### config.mk
export PLATFORM = ihp-sg13g2
export DESIGN_NAME = conv_pool_stage
export DESIGN_NICKNAME = d
export VERILOG_FILES = /design/src/rtl/conv_pool_stage_pkg.sv /design/src/rtl/conv_pool_stage_pool_line_buf.sv /design/src/rtl/conv_pool_stage.sv
export SDC_FILE = /design/constraint.sdc
export NUM_CORES = 1
export LEC_CHECK = 0
export BUFFER_PORTS_ARGS = -buffer_cell sg13g2_buf_2
export CORE_MARGIN = 22
export CORE_UTILIZATION = 55
export DETAILED_ROUTE_END_ITERATION = 16
export PLACE_DENSITY_LB_ADDON = 0.05
export SYNTH_ARGS = -nofsm -noshare
export SYNTH_HDL_FRONTEND = slang
export SYNTH_SLANG_ARGS = --single-unit
### constraint.sdc
create_clock -name clk -period 3.4 [get_ports clk]
set_input_delay 0.68 -clock clk [delete_from_list [all_inputs] [get_ports clk]]
set_output_delay 0.68 -clock clk [all_outputs]
set_load 0.01 [all_outputs]
### src/rtl/conv_pool_stage_pkg.sv
// Shared types and helpers for the conv_pool_stage ReLU + 2x2 max-pool stage.
// Optional feature macro: CONV_POOL_RELU_EN (enables the ReLU activation helper).
package conv_pool_stage_pkg;

  localparam int DATA_W = 32;

  typedef enum logic [1:0] {
    IDLE  = 2'd0,
    RUN   = 2'd1,
    DRAIN = 2'd2,
    DONE  = 2'd3
  } state_e;

  // Signed maximum over the full sample width.
  function automatic logic signed [DATA_W-1:0] max_s(input logic signed [DATA_W-1:0] a,
                                                     input logic signed [DATA_W-1:0] b);
    return (a > b) ? a : b;
  endfunction

`ifdef CONV_POOL_RELU_EN
  // Clamp negative convolution results to zero.
  function automatic logic signed [DATA_W-1:0] relu(input logic signed [DATA_W-1:0] x);
    return (x < 0) ? '0 : x;
  endfunction
`endif

endpackage

### src/rtl/conv_pool_stage_pool_line_buf.sv
// Half-row buffer of horizontal partial maxima for the 2x2 pool.
// One synchronous write port and one combinational read port sharing the index c/2.
module pool_line_buf #(
  parameter int DEPTH  = 32,
  parameter int DATA_W = 32,
  parameter int IDX_W  = (DEPTH > 1) ? $clog2(DEPTH) : 1
) (
  input  logic              clk,
  input  logic              wr_en_i,
  input  logic [IDX_W-1:0]  idx_i,
  input  logic [DATA_W-1:0] wr_data_i,
  output logic [DATA_W-1:0] rd_data_o
);

  logic [DATA_W-1:0] mem [DEPTH];

  // Store the even-row partial maximum for the current column pair.
  // NOTE: the storage array has no reset; every entry is written on the even row before the odd row reads it.
  always_ff @(posedge clk) begin
    if (wr_en_i) begin
      mem[idx_i] <= wr_data_i;
    end
  end

  assign rd_data_o = mem[idx_i];

endmodule

### src/rtl/conv_pool_stage.sv
// Streaming ReLU + 2x2/stride-2 max-pool stage: raster-order samples in,
// one pooled value per window out with its linear pooled address.
// Optional feature macro: CONV_POOL_RELU_EN (ReLU before pooling when defined).
module conv_pool_stage #(
  parameter int IMG_W  = 64,
  parameter int IMG_H  = 64,
  parameter int DATA_W = conv_pool_stage_pkg::DATA_W,
  parameter int ADDR_W = $clog2((IMG_W/2)*(IMG_H/2))
) (
  input  logic              clk,
  input  logic              rst_n,
  input  logic              start,
  input  logic              in_valid,
  output logic              in_ready,
  input  logic [DATA_W-1:0] in_data,
  output logic              out_valid,
  input  logic              out_ready,
  output logic [DATA_W-1:0] out_data,
  output logic [ADDR_W-1:0] out_addr,
  output logic              busy,
  output logic              frame_done
);

  import conv_pool_stage_pkg::*;

  localparam int HALF_W = IMG_W / 2;
  localparam int CW     = (IMG_W > 1) ? $clog2(IMG_W) : 1;
  localparam int RW     = (IMG_H > 1) ? $clog2(IMG_H) : 1;
  localparam int IDX_W  = (HALF_W > 1) ? $clog2(HALF_W) : 1;
  localparam logic [CW-1:0] C_LAST = CW'(IMG_W - 1);
  localparam logic [RW-1:0] R_LAST = RW'(IMG_H - 1);

  state_e                    state_q;
  logic                      busy_q, frame_done_q;
  logic [CW-1:0]             c_q, c_d;
  logic [RW-1:0]             r_q, r_d;
  logic signed [DATA_W-1:0]  hmax_q, hmax_d;
  logic signed [DATA_W-1:0]  out_data_q, out_data_d;
  logic                      out_valid_q, out_valid_d;
  logic [ADDR_W-1:0]         out_addr_q, out_addr_d;
  logic signed [DATA_W-1:0]  v;
  logic signed [DATA_W-1:0]  lb_rd_data, lb_wr_data;
  logic                      lb_we;
  logic [IDX_W-1:0]          lb_idx;
  logic                      start_ok, in_fire, out_fire, last_in;

  assign start_ok = start && (state_q == IDLE);
  assign in_ready = (state_q == RUN) && (!out_valid_q || out_ready);
  assign in_fire  = in_valid && in_ready;
  assign out_fire = out_valid_q && out_ready;
  assign last_in  = (c_q == C_LAST) && (r_q == R_LAST);
  assign lb_idx   = IDX_W'(c_q >> 1);

`ifdef CONV_POOL_RELU_EN
  assign v = relu(in_data);
`else
  assign v = in_data;
`endif

  assign lb_wr_data = max_s(hmax_q, v);

  pool_line_buf #(
    .DEPTH  (HALF_W),
    .DATA_W (DATA_W),
    .IDX_W  (IDX_W)
  ) u_line_buf (
    .clk       (clk),
    .wr_en_i   (lb_we),
    .idx_i     (lb_idx),
    .wr_data_i (lb_wr_data),
    .rd_data_o (lb_rd_data)
  );

  // Frame sequencing with registered busy and frame_done pulse.
  // NOTE: sequential state uses non-blocking assignments so every register samples pre-edge values.
  always_ff @(posedge clk or negedge rst_n) begin
    if (!rst_n) begin
      state_q      <= IDLE;
      busy_q       <= 1'b0;
      frame_done_q <= 1'b0;
    end else begin
      frame_done_q <= 1'b0;
      case (state_q)
        IDLE: begin
          if (start) begin
            state_q <= RUN;
            busy_q  <= 1'b1;
          end
        end
        RUN: begin
          if (in_fire && last_in) state_q <= DRAIN;
        end
        DRAIN: begin
          if (out_fire) begin
            state_q      <= DONE;
            busy_q       <= 1'b0;
            frame_done_q <= 1'b1;
          end
        end
        DONE:    state_q <= IDLE;
        default: state_q <= IDLE;
      endcase
    end
  end

  // Next-state for counters, partial maxima and the output register.
  // NOTE: every signal gets a default first so no path leaves one unassigned and no latch is inferred.
  always_comb begin
    c_d         = c_q;
    r_d         = r_q;
    hmax_d      = hmax_q;
    out_data_d  = out_data_q;
    out_valid_d = out_valid_q;
    out_addr_d  = out_addr_q;
    lb_we       = 1'b0;

    if (start_ok) begin
      c_d        = '0;
      r_d        = '0;
      out_addr_d = '0;
    end

    // An accepted output frees the register unless a new window lands below.
    if (out_fire) begin
      out_valid_d = 1'b0;
      out_addr_d  = out_addr_q + 1'b1;
    end

    if (in_fire) begin
      if (c_q == C_LAST) begin
        c_d = '0;
        r_d = (r_q == R_LAST) ? '0 : r_q + 1'b1;
      end else begin
        c_d = c_q + 1'b1;
      end

      case ({r_q[0], c_q[0]})
        2'b00: hmax_d = v;
        2'b01: lb_we  = 1'b1;
        2'b10: hmax_d = max_s(lb_rd_data, v);
        2'b11: begin
          out_data_d  = max_s(hmax_q, v);
          out_valid_d = 1'b1;
        end
        default: ;
      endcase
    end
  end

  // Datapath registers.
  always_ff @(posedge clk or negedge rst_n) begin
    if (!rst_n) begin
      c_q         <= '0;
      r_q         <= '0;
      hmax_q      <= '0;
      out_data_q  <= '0;
      out_valid_q <= 1'b0;
      out_addr_q  <= '0;
    end else begin
      c_q         <= c_d;
      r_q         <= r_d;
      hmax_q      <= hmax_d;
      out_data_q  <= out_data_d;
      out_valid_q <= out_valid_d;
      out_addr_q  <= out_addr_d;
    end
  end

  assign out_valid  = out_valid_q;
  assign out_data   = out_data_q;
  assign out_addr   = out_addr_q;
  assign busy       = busy_q;
  assign frame_done = frame_done_q;

endmodule

# After elaboration in Yosys (flattened, before gate mapping)
# Memories as Yosys holds them, arrays and structs flattened.
# Cells that the tools add are included.
# Widths: inputs -> output; s select.
[classes]
n_mux = 28
addsub = 3
eq_ne = 11
n_lt_le_gt_ge = 2
reduce_logical = 18
[ops]
columns = ["op", "count"]
rows = [
  ["$gt 32x32->1", 2],
  ["$mux 32", 2],
  ["$pmux 32 s2", 1],
  ["$mux 6", 7],
  ["$mux 10", 2],
  ["$add 6x1->6 const B", 2],
  ["$eq 6x6->1 const B", 2],
  ["$mux 1", 11],
  ["$add 10x1->10 const B", 1],
  ["$eq 2x2->1 const B", 4],
  ["$pmux 2 s4", 1],
  ["$reduce_bool 2->1", 4],
  ["$logic_and 1x1->1", 6],
  ["$mux 2", 3],
  ["$reduce_and 3->1", 2],
  ["$eq 2x1->1 const B", 2],
  ["$logic_not 2->1", 2],
  ["$ne 2x2->1 const B", 2],
  ["$reduce_and 2->1", 2],
  ["$ne 2x1->1 const B", 1],
  ["$pmux 1 s2", 1],
  ["$logic_not 1->1", 1],
  ["$logic_or 1x1->1", 1],
]
[word_totals]
inputBits = 37
n_memories = 1
wordCells = 72
ff_bits = 91
output_inout_bits = 46
ram_bits = 1024
[memory_table]
columns = ["memory", "depth", "width", "read_ports", "rd_clocked_by_memory_dff", "write_ports", "line_no", "rtl"]
rows = [
  ["u_line_buf.mem", 32, 32, 1, 0, 1, "conv_pool_stage_pool_line_buf.sv:15", "logic [DATA_W-1:0] mem [DEPTH];"],
]

# Logic depth before layout (Yosys ltp)
# Gate-level depths: netlist (run 1).
[logic_depth]
depth_word = 7
mapped_depth = 20
depth_no_buf = 12

# By module
# Synthesis (run 1) repeated with hierarchy kept, for this count alone.
[unflattened]
hier_cells = 4364
hier_area_um2 = 103688.8
[modules_own_cells]
columns = ["module", "area_each_um2", "seq_area_each_um2", "n_inst", "cells_per_inst"]
rows = [
  ["pool_line_buf", 92505.1, 50164.5, 1, 3719],
  ["conv_pool_stage", 11183.7, 4458.0, 1, 645],
]

# Least setup slack after synthesis (run 1)
# No wires, ideal clock.
[synth_timing]
kind = "input-to-reg"
from = "input port in_data[23]"
to = "memory u_line_buf.mem[11][27]"
t_arrival_ns = 2.464
path_buffers = 6
setup_time_ns = 0.124
required_ns = 3.276
slack_ns = 0.812
stages = 17
path_cell_list = "buf_1 xor2_1 nor4_1 nand2_1 nor3_1 nand4_1 or3_1 buf_1 nand2b_1 a21oi_1 or3_1 buf_2 buf_4 mux2_1 buf_4 buf_4 o21ai_1"
[synth_between]
elab_chain_len = 2
[synth_rtl]
columns = ["element", "line_no", "rtl"]
rows = [
  ["start: declaration", "conv_pool_stage.sv:15", "input logic [DATA_W-1:0] in_data,"],
  ["$gt 32x32->1", "conv_pool_stage_pkg.sv:17", "return (a > b) ? a : b;"],
  ["$mux 32", "conv_pool_stage_pkg.sv:17", ""],
  ["end: declaration", "conv_pool_stage_pool_line_buf.sv:15", ""],
]
# No other way between the ends.

# Worst setup path in the final report (run 1)
[layout_timing]
from = "register c_q[1]"
to = "register hmax_q[10]"
[layout_between]
elab_chain_len = 4
[layout_rtl]
columns = ["element", "line_no", "rtl"]
rows = [
  ["start: declaration", "conv_pool_stage.sv:35", "logic [CW-1:0] c_q, c_d;"],
  ["start signal: assignment", "conv_pool_stage.sv:153", "c_q <= '0;"],
  ["start signal: assignment", "conv_pool_stage.sv:160", "c_q <= c_d;"],
  ["$mem_v2 32x32 (*)", "-", ""],
  ["$gt 32x32->1", "conv_pool_stage_pkg.sv:17", ""],
  ["$mux 32 (*)", "conv_pool_stage_pkg.sv:17", ""],
  ["$pmux 32 s2 (*)", "conv_pool_stage.sv:137", "case ({r_q[0], c_q[0]})"],
  ["end signal: assignment", "conv_pool_stage.sv:162", "hmax_q <= hmax_d;"],
  ["end: declaration", "conv_pool_stage.sv:37", "logic signed [DATA_W-1:0] hmax_q, hmax_d;"],
]
# Mark *: on every way between the ends. The rest lies on a longest branch, timed or not.
# A chain may end at the register's enable or synchronous reset.

==> results of run 1 <==
## worst min path at each step
stage / startpoint / endpoint / slack, ps / depth (start not counted)
final: u_line_buf.mem[9][11] / u_line_buf.mem[9][11] / 280 / 2
after global routing: u_line_buf.mem[22][23] / u_line_buf.mem[22][23] / 290 / 2
after CTS: u_line_buf.mem[24][4] / u_line_buf.mem[24][4] / 280 / 2
after detailed placement: u_line_buf.mem[10][16] / u_line_buf.mem[10][16] / 280 / 2
after global placement: u_line_buf.mem[2][17] / u_line_buf.mem[2][17] / 270 / 2
after floorplan: state_q[0] / state_q[0] / 260 / 1
## cell families after synthesis
group / after synthesis / share of synthesized area, %
AND/OR/NAND/NOR: 1987 / 16.14
multiplexers: 571 / 10.36
buffers and inverters: 695 / 8.299
XOR/XNOR: 42 / 0.6002
AO/OA/AOI/OAI: 1199 / 10.82
flip-flops: 1115 / 53.78
other: 1 / 0.007145
## final cells by class
class / count / area [um^2]
Inverter: 78 / 424.6
Timing Repair Buffer: 1029 / 9199
Tie cell: 1024 / 7432
Clock buffer: 202 / 9163
Fill cell: 8864 / 64140
Sequential cell: 1115 / 54620
Multi-Input combinational cell: 3799 / 38520
## cell usage after synthesis (12+ instances only)
master    count  area, um^2
nor2_1       80       580.6
nand2b_1     15       136.1
a21oi_1      52       471.7
dfrbpq_1   1115       54620
buf_8        76        1793
nor2b_1      13       117.9
a22oi_1      16       173.6
nor3_1       12       108.9
o21ai_1    1113       10100
nor4_1       19       206.8
and2_1       23       208.7
buf_2        37       335.7
inv_1        78       424.6
buf_4       185        2685
nand4_1     129        1404
mux2_1      563       10220
nand2_1    1187        8615
xor2_1       12       174.2
nand3_1     464        4209
xnor2_1      30       435.5
nor4_2       26       566.1
buf_1       296        2148
buf_16       23        1043
## power groups by stage
stage / clock [uW] / combinational (uW) / sequential, uW
6_report: 12900 / 9110 / 20000
5_1_grt: 13300 / 9850 / 20100
4_1_cts: 12900 / 9010 / 20000
3_5_place_dp: 0 / 8960 / 20100
3_3_place_gp: 0 / 8910 / 20100
2_1_floorplan: 0 / 6980 / 19900
## sequential cells by signal (all words and copies together) (netlist names)
| register | flops |
|---|---|
| busy | 1 |
| c_q | 6 |
| frame_done | 1 |
| hmax_q | 32 |
| out_addr | 10 |
| out_data | 32 |
| out_valid | 1 |
| r_q | 6 |
| state_q | 2 |
| u_line_buf.mem | 1024 |
## worst max-delay path, stage by stage, from the launching register on
cell	delay [ps]
dfrbpq_1	240
buf_8	130
buf_2	150
buf_2	170
buf_2	160
mux2_1	200
nand3_1	60
nand4_1	210
nor4_2	360
nor2_1	130
nor4_2	140
and3_1	240
and3_1	140
a221oi_1	80
o21ai_1	120
buf_4	190
buf_1	100
mux2_1	170
o21ai_1	80
## per-stage QoR
step	cell area [um^2]	cells	worst slack (ps)	power [uW]	utilization [%]
final	119400	7247	200.0	41990	65.05
after global routing	119400	7247	0.8211	43300	65.05
after CTS	119300	7245	121.4	41880	65.01
after detailed placement	110100	7043	81.97	29100	60.02
after global placement	110100	7043	99.85	29020	60.02
after floorplan	109000	6633	812.0	26910	-
## layer usage
layer	share of wire (%)	GRT usage [%]	vias up
Metal5	0.33	0.1360	-
Metal4	3.3	0.3397	54
Metal3	48	23.40	1107
Metal2	48	29.85	20620
Metal1	-	-	22420
## layout by cell type (no fill, tap or decap), drive strengths merged
| cell type | count |
|---|---|
| mux2 | 563 |
| nor2 | 80 |
| xor2 | 12 |
| nand4 | 129 |
| nor3 | 12 |
| nand2 | 1187 |
| a21o | 6 |
| nor4 | 45 |
| nor2b | 13 |
| inv | 78 |
| a21oi | 53 |
| or3 | 2 |
| tiehi | 1024 |
| mux4 | 8 |
| xnor2 | 30 |
| buf | 1231 |
| nand3 | 464 |
| and2 | 23 |
| or2 | 5 |
| o21ai | 1113 |
| a221oi | 11 |
| nand2b | 15 |
| and3 | 3 |
| dfrbpq | 1115 |
| or4 | 4 |
| a22oi | 16 |
| and4 | 5 |
## timing repair
| action | CTS | global route |
|---|---|---|
| setup buffers | 0 | 2 |
| setup endpoints to repair | 0 | 22 |
| resized for setup | 0 | 13 |
==> impl_results.md, run 1 <==
* Status: finished, violations left
* Failing checks: max-fanout violations
* Worst Setup End Kind: register
* WL Metal2 at 112300 um
* CTS clk-pin slew, worst paths at 20 ps
* Diodes inserted at 0
* Final hold vios at 0
* Crit Path Category: register to register
* Crit path max fanout at 7
* Setup violators final at 0
* Min-Delay Path Class: register to register
* Initial antenna violation count at 5
* TritonRoute pass-1 iters at 5
* # nets final at 7273
* Rel. slew slack at 75.16%
* Setup TNS at 0 ps
* # IOs at 83
* Vias in the first global route at 44100
* CTS tree: done
* Final worst clock skew at 13.43 ps
* Seq/Total Area, Yosys at 53.78%
* CP startpoint kind: register
* Fin Hold WS at 277.0 ps
* Well tap count at 0
* Max-fanout violation count at 1
* Overall routed net length at 234000 um
* Clock Sinks at 1115
* Die span in y at 473.7 um
* Post-Syn Area per Cell at 18.11 um^2
* Area Overhead vs Synth at 17.51%
* Overall die area at 224400 um^2
* Worst-margin pin slew at 622.8 ps
* Req. time, crit path at 3690 ps
* First-pass GRT wire length at 341700 um
* Gpl congestion at 0.4923
* Switch Pwr at 10140 uW
* MaxCap Viol Count at 0
* Vias/cell at 6.099
* Reg2Reg Setup Slack at 200 ps
* Max IR drop VDD at 12.28 mV
* Synthesized cell area at 101600 um^2
* Seq cells post-synth at 1115
* Lkg Pwr at 4.795 uW
* CTS Hold Bufs at 0
* Number of distinct library cells after synthesis at 33
* RSZ-0062 raised after global routing: no
* CTS Buf Count at 189
* Largest net degree at the start of global routing at 17
* Metal3 routed WL at 113200 um
* Arr. time, crit path at 3490 ps
* CP startpoint: c_q[1]
* Cell Pwr Density at 351.8 nW/um^2
* Skew-Pair Late Insertion Delay at 420 ps
* Core Rows at 113
* Max Root-Sink Buffers at 4
* All-layer global routing usage at 13.29%
* Reg2reg path depth at 18
* FF-to-FF Start: c_q[1]
* CTS H-tree depth at 5
* Via count at 44200
* Detailed placement HPWL at 179700 um
* Core area at 183500 um^2
* Yosys warns at 1
* Clk pwr share at 30.7%
* # DRC at 0
* Comb power frac at 21.7%
* Clk root buf: buf_16
* Initial core utilization at 55.35%
* Metal4 WL post-DR at 7746 um
* Setup crit end: hmax_q[10]
* Post-route minimum period at 3200 ps
* Die X at 473.7 um
* Final ANT Viol Nets at 0
* Port bufs at 82
* Internal power at 31840 uW
* Max Fclk at 312.5 MHz
* DR WL/cell at 32.29 um
* Dominant synthesized flop cell: dfrbpq_1
* Cells after Synth at 5610
* Fin crit share at 94.12%
* Total gr overflow at 0
* Power share of the sequential group at 47.6%
* Share of cells above drive strength 1 at 7.907%
* Final Max Slew Viols at 0
* Switching share of power at 24.16%
* RR Endpoint: hmax_q[10]
* Initial DRC Count at 2355
No activity file was read; power rests on OpenSTA's default activity.
==> run 2, diff against run 1 <==
--- a/config.mk
+++ b/config.mk
@@ -9,7 +9,7 @@
 export CORE_MARGIN = 22
 export CORE_UTILIZATION = 55
 export DETAILED_ROUTE_END_ITERATION = 16
-export PLACE_DENSITY_LB_ADDON = 0.05
+export PLACE_DENSITY = 0.78
 export SYNTH_ARGS = -nofsm -noshare
 export SYNTH_HDL_FRONTEND = slang
 export SYNTH_SLANG_ARGS = --single-unit
==> impl_results.md, run 2 (synthesis results as in run 1) <==
* Status: finished, violations left (unchanged)
* Failing checks: max-fanout violations (unchanged)
* Vias/cell at 6.355 (was 6.099)
* Clk root buf: buf_16 (unchanged)
* Well tap count at 0 (unchanged)
* First-pass GRT wire length at 339300 um (was 341700 um)
* Max Root-Sink Buffers at 4 (unchanged)
* Utilization after layout at 65.11% (was 65.05%)
* CTS Buf Count at 189 (unchanged)
* Post-route minimum period at 3234 ps (was 3200 ps)
* Largest register FFs at 1024 (unchanged)
* Biggest register: u_line_buf.mem (unchanged)
* Max-fanout violation count at 1 (unchanged)
* # nets final at 7272 (was 7273)
* Gpl congestion at 0.5049 (was 0.4923)
* Core area at 183500 um^2 (unchanged)
* Worst Setup End Kind: register (unchanged)
* Area Overhead vs Synth at 17.63% (was 17.51%)
* Share of cells above drive strength 1 at 8.142% (was 7.907%)
* Crit path max fanout at 8 (was 7)
* Pre-CTS WS at -147.6 ps (was 81.97 ps)
* Initial core utilization at 55.35% (unchanged)
* Final Max Slew Viols at 0 (unchanged)
* Initial DRC Count at 2921 (was 2355)
* Final ANT Viol Nets at 0 (unchanged)
* CP startpoint kind: register (unchanged)
* Top Family by Delay on Critical Path: buffers and inverters (was simple AND/OR/NAND/NOR gates)
* Overall routed net length at 229900 um (was 234000 um)
* Final worst clock skew at 18.56 ps (was 13.43 ps)
* # DRC at 0 (unchanged)
* Die span in y at 473.7 um (unchanged)
* Largest net degree at the start of global routing at 17 (unchanged)
* Vias in the first global route at 44540 (was 44100)
* Slowest CP cell: nor2_1 (was nor4_2)
* Diodes inserted at 0 (unchanged)
* Crit Path Category: register to register (unchanged)
* Clock Sinks at 1115 (unchanged)
* Fin worst setup slack at 165.7 ps (was 200.0 ps)
* Lkg Pwr at 4.865 uW (was 4.795 uW)
* CP max stage delay at 240 ps (was 360 ps)
* Overall die area at 224400 um^2 (unchanged)
* Via count at 46050 (was 44200)
* Crit-path cells: buf_1, nor2_1, buf_2, buf_1, buf_2, buf_1, nand3_1, nand4_1, or4_1, xnor2_1, nor4_2, buf_1, and3_1, a221oi_1, o21ai_1, buf_2, buf_2, mux2_1, o21ai_1 (was buf_8, buf_2, buf_2, buf_2, mux2_1, nand3_1, nand4_1, nor4_2, nor2_1, nor4_2, and3_1, and3_1, a221oi_1, o21ai_1, buf_4, buf_1, mux2_1, o21ai_1)
* WP buf/inv at 8 (was 6)
* Max Fclk at 309.2 MHz (was 312.5 MHz)
* Fin Hold WS at 278.8 ps (was 277.0 ps)
* Skew-Pair Late Insertion Delay at 420 ps (about the same)
* Arr. time, crit path at 3520 ps (was 3490 ps)
* Setup violators final at 0 (unchanged)
* Final hold vios at 0 (unchanged)
* Cell Pwr Density at 351.2 nW/um^2 (was 351.8 nW/um^2)
* # IOs at 83 (unchanged)
* TritonRoute pass-1 iters at 7 (was 5)
* Rel. slew slack at 72.32% (was 75.16%)
* Core Rows at 113 (unchanged)
* Worst-margin pin slew at 694.1 ps (was 622.8 ps)
* Leading cell types in the layout, fill and taps excluded: nand2_1 (1187), dfrbpq_1 (1114), o21ai_1 (1113) (was nand2_1 (1187), dfrbpq_1 (1115), o21ai_1 (1113))
* CTS clk-pin slew, worst paths at 20 ps (about the same)
* Req. time, crit path at 3680 ps (was 3690 ps)
* MaxCap Viol Count at 0 (unchanged)
* Detailed placement HPWL at 171200 um (was 179700 um)
* Fin crit share at 95.13% (was 94.12%)
* Total gr overflow at 0 (unchanged)
* All-layer global routing usage at 12.96% (was 13.29%)
* Initial antenna violation count at 0 (was 5)
* CTS H-tree depth at 5 (unchanged)
* Die X at 473.7 um (unchanged)
* Fillers at 8448 (was 8864)
* Min-Delay Path Class: register to register (unchanged)
* DR WL/cell at 31.73 um (was 32.29 um)
* Max IR drop VDD at 10.56 mV (was 12.28 mV)
* Most common cell after layout, fill and taps aside: nand2_1 (unchanged)
* CTS tree: done (unchanged)
* Port bufs at 82 (unchanged)
==> run 2: worst paths after layout <==
path                                       start                     to  slack [ps]  cells after the start
min in group asynchronous                  rst_n           out_data[24]         540                      1
hold reg to reg            u_line_buf.mem[15][4]  u_line_buf.mem[15][4]         280                      2
max in group asynchronous                  rst_n              hmax_q[2]        2050                      4
setup reg to reg                          c_q[4]              hmax_q[1]         170                     19
hold / removal             u_line_buf.mem[15][4]  u_line_buf.mem[15][4]         280                      2
setup / recovery                          c_q[4]              hmax_q[1]         170                     19
==> run 2: metrics by stage <==
step	cell area (um^2)	power (uW)	instances	setup TNS [ps]
floorplan	109000	26910	6633	0
global placement	110100	28660	7032	-1425
detailed placement	110100	28880	7032	-2846
CTS	119300	41590	7234	0
global route	119500	43050	7246	-12.59
finish	119500	41960	7246	0
==> run 2: cell type report <==
| cell class | count | area, um^2 | area share, % |
|---|---|---|---|
| sequential | 1115 | 54620 | 45.72 |
| multi-input combinational | 3799 | 38540 | 32.25 |
| timing repair buffer | 1028 | 9306 | 7.788 |
| clock buffer | 202 | 9163 | 7.669 |
| tie | 1024 | 7432 | 6.220 |
| inverter | 78 | 424.6 | 0.3553 |
==> run 2: layer usage <==
| layer | vias up | wire [um] | global-route usage (%) |
|---|---|---|---|
| Metal5 | - | 393 | 0.01965 |
| Metal4 | 47 | 14450 | 0.9724 |
| Metal3 | 1840 | 103600 | 21.11 |
| Metal2 | 21770 | 111500 | 30.72 |
| Metal1 | 22390 | - | - |
==> run 2: repair_timing <==
action                     CTS  global route
setup buffers                0            12
setup endpoints to repair   31            31
hold buffers                 0             0
gates resized for setup      2             9
pin swaps                    0             8
==> run 2: tightest hold or removal path, delay by kind of cell (launching register included) <==
| kind | cells | cell delay, ps |
|---|---|---|
| simple gates | 1 | 30 |
| compound gates | 1 | 40 |
| flops | 1 | 170 |
==> run 2: where the power goes <==
group	switching (uW)	internal [uW]
registers	501	19500
logic	5370	3750
clock network	4170	8640
